**config.mk**
```make
export PLATFORM = ihp-sg13g2
export DESIGN_NAME = mux_arb
export DESIGN_NICKNAME = d
export VERILOG_FILES = /design/src/rtl/mux_arb.sv
export SDC_FILE = /design/constraint.sdc
export NUM_CORES = 1
export LEC_CHECK = 0
export BUFFER_PORTS_ARGS = -buffer_cell sg13g2_buf_4
export CORE_AREA = 18 18 81 84
export CTS_BUF_LIST = sg13g2_buf_2
export CTS_CLUSTER_SIZE = 4
export DETAILED_ROUTE_END_ITERATION = 10
export DIE_AREA = 0 0 99 102
export GPL_TIMING_DRIVEN = 0
export PLACE_DENSITY = 0.66
export SYNTH_ARGS = -nofsm -noshare
export SYNTH_HDL_FRONTEND = slang
export SYNTH_SLANG_ARGS = --single-unit
```
**constraint.sdc**
```tcl
create_clock -name clk -period 1.3 [get_ports clk]
set_clock_uncertainty 0.1 [all_clocks]
set_input_delay 0.13 -clock clk [delete_from_list [all_inputs] [get_ports clk]]
set_output_delay 0.13 -clock clk [all_outputs]
set_load 0.01 [all_outputs]
```
**src/rtl/mux_arb.sv**
```systemverilog
// mux_arb: round-robin arbiter for four requesters driving 74x253/257-style
// bus muxes. Every bus handover passes through a one-cycle SETUP dead cycle
// (grant and output enable off, new select) so the muxes break before make.
// Optional feature: define MUX_ARB_TIMEOUT_EN to preempt an owner that has
// held the bus for TENURE cycles while another requester is waiting.
module mux_arb #(
    parameter int unsigned TENURE = 16
) (
    input  logic       clk,
    input  logic       reset,
    input  logic [3:0] req,
    output logic [3:0] gnt,
    output logic [1:0] sel,
    output logic       oe_n,
    output logic       busy
);

    typedef enum logic [1:0] {
        IDLE  = 2'd0,
        SETUP = 2'd1,
        OWN   = 2'd2
    } state_t;

    state_t     state;
    logic [1:0] last_owner;

    // TENURE must fit the 8-bit tenure counter
    if (TENURE < 1 || TENURE > 255) begin : g_bad_tenure
        $error("mux_arb: TENURE out of range 1..255");
    end

`ifdef MUX_ARB_TIMEOUT_EN
    localparam logic [7:0] LIMIT = 8'(TENURE - 1);

    logic [7:0] cnt;
    logic [3:0] others;

    // requests from everyone except the current owner
    always_comb begin
        others = req & ~(4'b0001 << sel);
    end
`endif

    // First set request bit searching base+1, base+2, base+3, base+4 (mod 4)
    function automatic logic [1:0] rr_pick(input logic [3:0] r, input logic [1:0] base);
        logic [1:0] pick;
        logic [1:0] idx;
        logic       found;
        pick  = base;
        found = 1'b0;
        for (int unsigned i = 1; i <= 4; i++) begin
            idx = base + 2'(i);
            if (!found && r[idx]) begin
                pick  = idx;
                found = 1'b1;
            end
        end
        return pick;
    endfunction

    // Arbitration FSM with all outputs registered alongside the state
    always_ff @(posedge clk or posedge reset) begin
        if (reset) begin
            state      <= IDLE;
            gnt        <= '0;
            sel        <= '0;
            oe_n       <= 1'b1;
            busy       <= 1'b0;
            last_owner <= 2'd3;
`ifdef MUX_ARB_TIMEOUT_EN
            cnt        <= '0;
`endif
        end else begin
            case (state)
                IDLE: begin
                    gnt  <= '0;
                    oe_n <= 1'b1;
                    if (|req) begin
                        sel   <= rr_pick(req, last_owner);
                        busy  <= 1'b1;
                        state <= SETUP;
                    end else begin
                        busy <= 1'b0;
                    end
                end

                SETUP: begin
                    if (req[sel]) begin
                        gnt        <= 4'b0001 << sel;
                        oe_n       <= 1'b0;
                        last_owner <= sel;
`ifdef MUX_ARB_TIMEOUT_EN
                        cnt        <= '0;
`endif
                        state      <= OWN;
                    end else begin
                        // winner let go during the dead cycle: abandon
                        busy  <= 1'b0;
                        state <= IDLE;
                    end
                end

                OWN: begin
                    if (!req[sel]) begin
                        // release path also covers a drop coinciding with timeout
                        gnt  <= '0;
                        oe_n <= 1'b1;
                        if (|req) begin
                            sel   <= rr_pick(req, sel);
                            state <= SETUP;
                        end else begin
                            busy  <= 1'b0;
                            state <= IDLE;
                        end
                    end
`ifdef MUX_ARB_TIMEOUT_EN
                    else if (cnt == LIMIT && |others) begin
                        gnt   <= '0;
                        oe_n  <= 1'b1;
                        sel   <= rr_pick(others, sel);
                        state <= SETUP;
                    end else if (cnt != LIMIT) begin
                        // saturates at LIMIT until a competitor shows up
                        cnt <= cnt + 8'd1;
                    end
`endif
                end

                default: begin
                    gnt   <= '0;
                    oe_n  <= 1'b1;
                    busy  <= 1'b0;
                    state <= IDLE;
                end
            endcase
        end
    end

endmodule

```
==> impl_metrics.csv, run 1 <==
group,metric,value,unit
sta,max-slew-margin-rel,89.8,%
critical_path,critPathTopFamily,"simple AND/OR/NAND/NOR gates",
global_route,grt_max_degree,9,
critical_path,critPathMaxStageDelay,290,ps
clock_tree,cts_buffers,3,
logic_synthesis,ys_warn_count,1,
layout,fin_area,1680,um2
power_and_ir_drop,p_leak,154,nW
logic_synthesis,synthSimpleGateAreaFrac,22.3,%
layout,drive_above_1_share,21.2,%
critical_path,worstSetupPathType,"reg -> reg",
sta,drv_fanout,0,
logic_synthesis,seq_area_frac_synth,40.6,%
critical_path,reg2reg_from,"sel[0]",
clock_tree,clkTransAtPathRegs,60,ps
critical_path,crit_path_max_fanout,8,
critical_path,r2r_slack,80,ps
route,drtIter0Drc,78,
logic_synthesis,synth-seq-cells,12,
logic_synthesis,synth.area.mux_share,3.89,%
sta,holdWs,194,ps
critical_path,worstPathRequired,1240,ps
global_route,grt_util_all_layers,3.95,%
sta,fin_crit_sh,94.1,%
clock_tree,clockRootBuffer,"buf_2",
clock_tree,htree_levels,1,
placed_design,hpwl,2.11,mm
floorplan,tapCellCount,0,
floorplan,initial_core_util,36.1,%
route,totalWireLength,2.67,mm
critical_path,cp_cell_sequence,"buf_16, mux4_1, nand2_2, nand2_2, or2_1, o21ai_1",
sta,tightest_slew,256,ps
clock_tree,clk_latency,160,ps
route,first_pass_iters,4,
placed_design,gp_congestion,0.460,
logic_synthesis,synth_flop_cell,"dfrbpq_1",
global_route,grt_overflow,0,
floorplan,die_area,10100,um2
global_route,first_global_vias,703,
placed_design,postPlaceCellArea,1640,um2
critical_path,timing.rr.end,"sel[1]",
placed_design,io_buffers,10,
sta,fmax,818,MHz
logic_synthesis,yosysUniqueCellTypes,25,
critical_path,critPathArrivalTime,1160,ps
floorplan,fp.dieW,99,um
min_path,hp-class,"reg -> reg",
route,post-route-drc-count,0,
sta,slew_viol_final,0,
route,wl_per_cell,22.6,um
layout,area_growth,15.8,%
critical_path,reg2reg_depth,6,
global_route,antenna_found_initial,0,
logic_synthesis,syn-num-nets,104,
critical_path,endpoint_kind,"flip-flop",
status,status,"finished clean",
route,via_count,728,
layout,fin_nets,126,
logic_synthesis,netlist_area,1450,um2
layout,n_antenna_cell,0,
critical_path,critPathBufInv,1,
critical_path,start_kind,"flip-flop",
sta,hold_violations,0,
clock_tree,post-cts-setup-buffers,0,
logic_synthesis,synth_comb_area_leader,"simple AND/OR/NAND/NOR gates",
power_and_ir_drop,power,0.00165,W
global_route,grt_pass1_wl,4.42,mm
floorplan,ios,14,
run,maxCapViolCount,0,
critical_path,critPathSlowestCell,"mux4_1",
floorplan,core,4010,um2
min_path,whs_path_depth,2,
floorplan,die_h,102,um
sta,finalCriticalPeriod,1220,ps
route,avgViaCountPerCell,6.17,
layout,fillers,259,
logic_synthesis,syn_avg_cell_area,14.8,um2
logic_synthesis,synth-xor-area-share,0,%
power_and_ir_drop,power_density,986,nW/um2
logic_synthesis,synthCells,98,
sta,setup_viol,0,
critical_path,worst_path_most_repeated_cell,"nand2_2",
min_path,whs_endpoint,"gnt[3]",
sta,tns,0,ps
min_path,min_from,"gnt[3]",
layout,final_core_util,41.8,%
clock_tree,cts_sinks,12,
floorplan,row_count,17,
clock_tree,cts_tree,"done",
critical_path,path_depth,6,
route,ant_nets,0,
power_and_ir_drop,peakVddDrop,7.02,mV
logic_synthesis,synth-compound-area-share,21.8,%
clock_tree,clock_path_buffers,2,
-- where the power goes --
part | switching, W | internal, W | total [W]
logic | 0.000360 | 0.000380 | 0.000740
clock network | 0.0000700 | 0.0000462 | 0.000116
registers | 0.0000838 | 0.000713 | 0.000797
-- tightest hold or removal path, stage by stage (launching register included) --
cell      delay (ps)
dfrbpq_1         190
nand2_1           30
nand2_1           40
-- synth_stat cells, drive strengths merged, types with 3 or more instances --
library cell | count | area (um2)
and2 | 3 | 27.2
nor2b | 5 | 45.4
buf | 6 | 105
inv | 11 | 59.9
a21oi | 6 | 54.4
a22oi | 3 | 32.5
o21ai | 15 | 136
a21o | 5 | 63.5
nand2 | 12 | 102
nand2b | 7 | 63.5
nor2 | 3 | 25.4
dfrbpq | 12 | 588
-- area by class of cell --
class	instances	area [um2]	area share, %
multi-input cells	69	699	41.7
flip-flops and latches	12	588	35.1
repair buffers	17	198	11.8
plain buffers	6	105	6.28
inverters	11	59.9	3.57
clock buffers	3	27.2	1.62
-- worst max path at each step --
stage	from	end	slack (ps)
5_1_grt	sel[0]	sel[1]	-4
4_1_cts	sel[0]	sel[1]	90
3_5_place_dp	req[3]	gnt[0]	80
6_report	sel[0]	sel[1]	80
3_3_place_gp	sel[0]	sel[1]	110
2_1_floorplan	sel[0]	gnt[0]	180
-- state kept, by name, summed over array words and instances (netlist names) --
register	count
gnt	4
last_owner	2
sel	2
state	2
busy	1
oe_n	1
-- cell families after synthesis --
group                  Yosys count
AND/OR/NAND/NOR                 36
flip-flops                      12
AO/OA/AOI/OAI                   31
buffers and inverters           17
multiplexers                     2
-- routing by layer --
metal,global-route usage [%],wire (um)
Metal5,0,0
Metal4,0,156
Metal3,5.98,1100
Metal2,10.2,1400
-- cell usage in the layout, fill, tap and decap left out --
cell type  instances
and2_1             3
nor2_2             2
nand3b_1           1
o21ai_1           15
a21o_1             5
buf_16             1
nor4_1             1
a22oi_1            3
nand2_1            8
dfrbpq_1          12
mux2_1             1
nand3_1            2
a21oi_1            6
a221oi_1           2
buf_1              7
nor2_1             1
buf_4             13
nand2_2            4
buf_2              5
nor2b_1            5
nor3_1             1
or2_1              1
mux4_1             1
nand2b_1           7
inv_1             11
-- through the flow --
stage | setup slack, ps | instances
after floorplan | 175 | 98
after global placement | 111 | 108
after detailed placement | 82.9 | 115
after CTS | 92.5 | 118
after global routing | -3.97 | 118
final | 77.0 | 118
-- timing repair --
action,in CTS,in global routing
resized for setup,0,2
hold endpoints to repair,0,0
setup endpoints to repair,0,1
hold buffers,0,0
(Power assumes the default switching activity.)
==> run 2: changes to the inputs <==
--- a/config.mk
+++ b/config.mk
@@ -8,2 +8,4 @@
 export BUFFER_PORTS_ARGS = -buffer_cell sg13g2_buf_4
+export CELL_PAD_IN_SITES_DETAIL_PLACEMENT = 0
+export CELL_PAD_IN_SITES_GLOBAL_PLACEMENT = 1
 export CORE_AREA = 18 18 81 84
@@ -14,3 +16,3 @@
 export GPL_TIMING_DRIVEN = 0
-export PLACE_DENSITY = 0.66
+export PLACE_DENSITY = 0.79
 export SYNTH_ARGS = -nofsm -noshare
==> constraint.sdc (replaced) <==
create_clock -name clk -period 1.3 [get_ports clk]
set_clock_uncertainty 0.1 [all_clocks]
set_input_delay 0.195 -clock clk [delete_from_list [all_inputs] [get_ports clk]]
set_output_delay 0.195 -clock clk [all_outputs]
set_load 0.01 [all_outputs]
==> run 2 against run 1 <==
  * Core utilization up 0.14 points
  * Critical endpoint unchanged
  * Combinational power about the same
  * Register-to-register slack better by 20 ps
  * Wire length increased by 0.23%
  * Final area up 0.32%
==> impl_metrics.csv, run 2 (synthesis gave the netlist of run 1 again) <==
group,metric,value,unit
status,status,"finished clean",
clock_tree,hold_buffers,0,
floorplan,die_h,102,um
critical_path,worstSetupStartpoint,"sel[0]",
layout,multi_input_area,699,um2
sta,setup_viol,0,
sta,fmax,829,MHz
critical_path,r2r_slack,90,ps
placed_design,hpwl,2.15,mm
sta,drv_fanout,0,
critical_path,worst_path_most_repeated_cell,"nand2_2",
min_path,hp-class,"reg -> reg",
sta,tightest_slew,248,ps
global_route,first_global_vias,695,
power_and_ir_drop,p_leak,156,nW
floorplan,core,4010,um2
route,ant_nets,0,
layout,fin_nets,127,
placed_design,dpl.cell_count,115,
clock_tree,cts_buffers,3,
critical_path,endpoint_kind,"flip-flop",
route,via_count,733,
critical_path,critPathCapture,"sel[1]",
global_route,antenna_found_initial,0,
floorplan,ios,14,
critical_path,timing.rr.end,"sel[1]",
power_and_ir_drop,peakVddDrop,6.43,mV
sta,max-slew-margin-rel,90.1,%
route,wl_per_cell,22.5,um
floorplan,initial_core_util,36.1,%
sta,fin_crit_sh,92.8,%
layout,drive_above_1_share,20.2,%
critical_path,path_depth,6,
critical_path,crit_path_max_fanout,8,
floorplan,die_area,10100,um2
sta,finalCriticalPeriod,1210,ps
clock_tree,clockRootBuffer,"buf_2",
route,drtIter0Drc,75,
critical_path,critPathBufInv,1,
power_and_ir_drop,p_clk_share,6.9,%
sta,grt_setup_unrepaired,"false",
layout,largest_reg_flops,4,
global_route,grt_util_all_layers,3.95,%
global_route,grt_max_degree,9,
clock_tree,cts_tree,"done",
layout,finalNonFillerCells,119,
floorplan,tapCellCount,0,
critical_path,cp_cell_sequence,"buf_16, mux4_1, nand2_2, nand2_2, or2_1, o21ai_1",
placed_design,io_buffers,10,
route,avgViaCountPerCell,6.16,
critical_path,critPathTopFamily,"multiplexers",
clock_tree,clkTransAtPathRegs,60,ps
layout,fillers,250,
power_and_ir_drop,comb_power_share,44.6,%
layout,largest_register,"gnt",
global_route,grt_overflow,0,
power_and_ir_drop,sequentialPowerShare,48.5,%
power_and_ir_drop,power_switching,0.000515,W
run,maxCapViolCount,0,
sta,slew_viol_final,0,
clock_tree,cts_sinks,12,
critical_path,worstSetupPathType,"reg -> reg",
critical_path,worstPathRequired,1240,ps
clock_tree,htree_levels,1,
layout,layout_common_cells,"o21ai_1 (15), buf_4 (13), dfrbpq_1 (12)",
floorplan,row_count,17,
placed_design,gp_congestion,0.471,
critical_path,critPathArrivalTime,1150,ps
critical_path,reg2reg_from,"sel[0]",
layout,regArea,588,um2
power_and_ir_drop,power_density,984,nW/um2
critical_path,reg2reg_depth,6,
power_and_ir_drop,p_sw_share,31.1,%
layout,area_growth,16.2,%
power_and_ir_drop,intPower,0.00114,W
clock_tree,clk_latency,160,ps
route,totalWireLength,2.67,mm
route,post-route-drc-count,0,
sta,hold_violations,0,
sta,tns,0,ps
critical_path,critPathMaxStageDelay,280,ps
power_and_ir_drop,power,0.00166,W
floorplan,fp.dieW,99,um
route,first_pass_iters,4,
layout,final_common_cell,"o21ai_1",
global_route,grt_pass1_wl,4.36,mm
critical_path,critPathSlowestCell,"mux4_1",
layout,n_antenna_cell,0,
clock_tree,clock_path_buffers,2,
critical_path,start_kind,"flip-flop",
layout,final_core_util,41.9,%
## run 2: final cells by class
class                           count  share of cell area, %
Sequential cell                    12                   35.0
Buffer                              6                   6.26
Timing Repair Buffer               18                   12.1
Multi-Input combinational cell     69                   41.5
Inverter                           11                   3.56
Clock buffer                        3                   1.62
## run 2: layer usage
metal	part of all wire (%)	wire (um)	GRT usage [%]
Metal4	3.2	86	0.141
Metal2	56	1490	10.4
Metal3	41	1090	5.76
Metal5	0	0	0
## run 2: power groups by stage
stage	clock [W]	sequential (W)	combinational (W)
6_report	0.000114	0.000803	0.000738
5_1_grt	0.000131	0.000819	0.000814
4_1_cts	0.000119	0.000803	0.000731
3_5_place_dp	0	0.000812	0.000727
3_3_place_gp	0	0.000805	0.000707
2_1_floorplan	0	0.000806	0.000494
## run 2: worst min path at each step
stage	start	end	slack, ps	cells past startpoint
finish	gnt[2]	gnt[2]	200	2
global route	gnt[2]	gnt[2]	230	2
CTS	gnt[2]	gnt[2]	200	2
detailed placement	gnt[2]	gnt[2]	180	2
global placement	gnt[2]	gnt[2]	170	2
floorplan	state[1]	busy	180	1
## run 2: stage by stage
stage	setup slack [ps]	instance area (um2)	hold WS [ps]
after floorplan	175	1450	180
after global placement	125	1590	174
after detailed placement	-13.3	1640	178
after CTS	71.5	1670	203
after global routing	4.79	1680	225
final	93.6	1680	197
## run 2: what timing repair did
item                                   4_1_cts  5_1_grt
setup buffers                                0        1
endpoints found under the hold margin        0        0
gates resized for setup                      0        1
setup endpoints to repair                    0        1
## run 2: worst reg2reg max path: cells and delay by family (launching register included)
kind	cells	stage delay, ps
muxes	1	280
buffers and inverters	1	100
DFF	1	240
and+or+nand+nor	3	280
AOI/OAI and AO/OA	1	80
==> run 3: changes to the inputs <==
BUFFER_PORTS_ARGS = -buffer_cell sg13g2_buf_2   (was -buffer_cell sg13g2_buf_4)
==> run 3 against run 2 <==
  * Worst setup slack improved by 4.4 ps
  * Sequential share of layout area increased by 1.1 points
  * Wire length is 0.64% lower
  * Sequential power down 1%
  * Critical path type unchanged
==> impl_metrics.csv, run 3 (synthesis gave the netlist of run 1 again) <==
group,metric,value,unit
floorplan,initial_core_util,36.1,%
placed_design,io_buffers,10,
floorplan,row_count,17,
clock_tree,htree_levels,1,
min_path,hp-class,"reg -> reg",
sta,drv_fanout,0,
critical_path,start_kind,"flip-flop",
clock_tree,cts_tree,"done",
layout,layout_common_cells,"buf_2 (15), o21ai_1 (15), dfrbpq_1 (12)",
sta,grt_setup_unrepaired,"false",
global_route,globalRoutemetal2Util,10.1,%
route,first_pass_iters,4,
layout,fin_area,1630,um2
layout,n_antenna_cell,0,
clock_tree,clockRootBuffer,"buf_2",
floorplan,die_h,102,um
route,ant_nets,0,
global_route,antenna_found_initial,0,
critical_path,reg2reg_depth,6,
power_and_ir_drop,p_leak,156,nW
critical_path,worstPathRequired,1240,ps
status,status,"finished clean",
power_and_ir_drop,peakVddDrop,4.82,mV
global_route,grt_util_all_layers,3.92,%
sta,tns,0,ps
min_path,whs_path_depth,2,
run,maxCapViolCount,0,
critical_path,r2r_slack,100,ps
power_and_ir_drop,power_density,991,nW/um2
floorplan,die_area,10100,um2
layout,largest_reg_flops,4,
clock_tree,cts_buffers,3,
layout,fin_nets,127,
placed_design,gp_congestion,0.471,
global_route,first_global_vias,742,
route,via_count,740,
layout,final_core_util,40.6,%
floorplan,ios,14,
layout,largest_register,"gnt",
route,drtIter0Drc,65,
critical_path,critPathArrivalTime,1150,ps
layout,area_growth,12.5,%
floorplan,fp.dieW,99,um
sta,hold_violations,0,
sta,fmax,832,MHz
clock_tree,hold_buffers,0,
sta,finalCriticalPeriod,1200,ps
layout,drive_above_1_share,21.0,%
sta,slew_viol_final,0,
route,totalWireLength,2.66,mm
global_route,grt_use_metal4,0,%
clock_tree,clkTransAtPathRegs,70,ps
layout,finalNonFillerCells,119,
floorplan,core,4010,um2
clock_tree,clock_path_buffers,2,
global_route,grt_max_degree,9,
placed_design,dpl.cell_count,115,
route,avgViaCountPerCell,6.22,
clock_tree,cts_sinks,12,
sta,max-slew-margin-rel,89.8,%
placed_design,hpwl,2.14,mm
route,wl_per_cell,22.3,um
clock_tree,clk_latency,170,ps
global_route,grt_pass1_wl,4.34,mm
global_route,grt.metal3_usage,6.02,%
floorplan,tapCellCount,0,
global_route,busiest_layer,"Metal2",
critical_path,crit_path_max_fanout,8,
critical_path,worstSetupPathType,"reg -> reg",
sta,tightest_slew,255,ps
placed_design,postPlaceCellArea,1590,um2
sta,holdWs,189,ps
global_route,grt_overflow,0,
sta,fin_crit_sh,92.5,%
route,post-route-drc-count,0,
sta,setup_viol,0,
critical_path,endpoint_kind,"flip-flop",
run 3: power breakdown:
group,switching [W],internal (W)
Combinational,0.000357,0.000345
Sequential,0.0000820,0.000713
Clock,0.0000715,0.0000462
Total,0.000511,0.00110
run 3: critical path: stages (launching register included):
cell and delay [ps]:
dfrbpq_1 240, buf_16 100, mux4_1 280, nand2_2 60, nand2_2 80, or2_1 120, o21ai_1 80
run 3: path summary, 6_finish.rpt:
check	from	endpoint
hold / removal	gnt[2]	gnt[2]
max in group asynchronous	reset	gnt[1]
setup / recovery	sel[0]	sel[1]
setup reg to reg	sel[0]	sel[1]
hold reg to reg	gnt[2]	gnt[2]
min in group asynchronous	reset	state[1]
run 3: cell type report:
class | count | area [um2]
plain buffers | 6 | 105
clock buffers | 3 | 27.2
fillers | 261 | 2380
inverters | 11 | 59.9
multi-input cells | 69 | 699
flip-flops and latches | 12 | 588
repair buffers | 18 | 151
run 3: layer usage:
metal | vias up | wire length (um) | part of all wire, %
Metal5 | - | 0 | 0
Metal1 | 383 | - | -
Metal2 | 329 | 1390 | 52
Metal4 | 0 | 130 | 4.9
Metal3 | 28 | 1140 | 43
run 3: per-stage QoR:
stage | total power (W) | setup WS (ps)
2_1_floorplan | 0.00130 | 175
3_3_place_gp | 0.00147 | 132
3_5_place_dp | 0.00150 | -1.71
4_1_cts | 0.00161 | 71.5
5_1_grt | 0.00172 | 2.03
6_report | 0.00161 | 98.1
run 3: timing repair:
item,CTS,global route
setup endpoints to repair,0,1
resized for setup,0,2
setup buffers,0,1
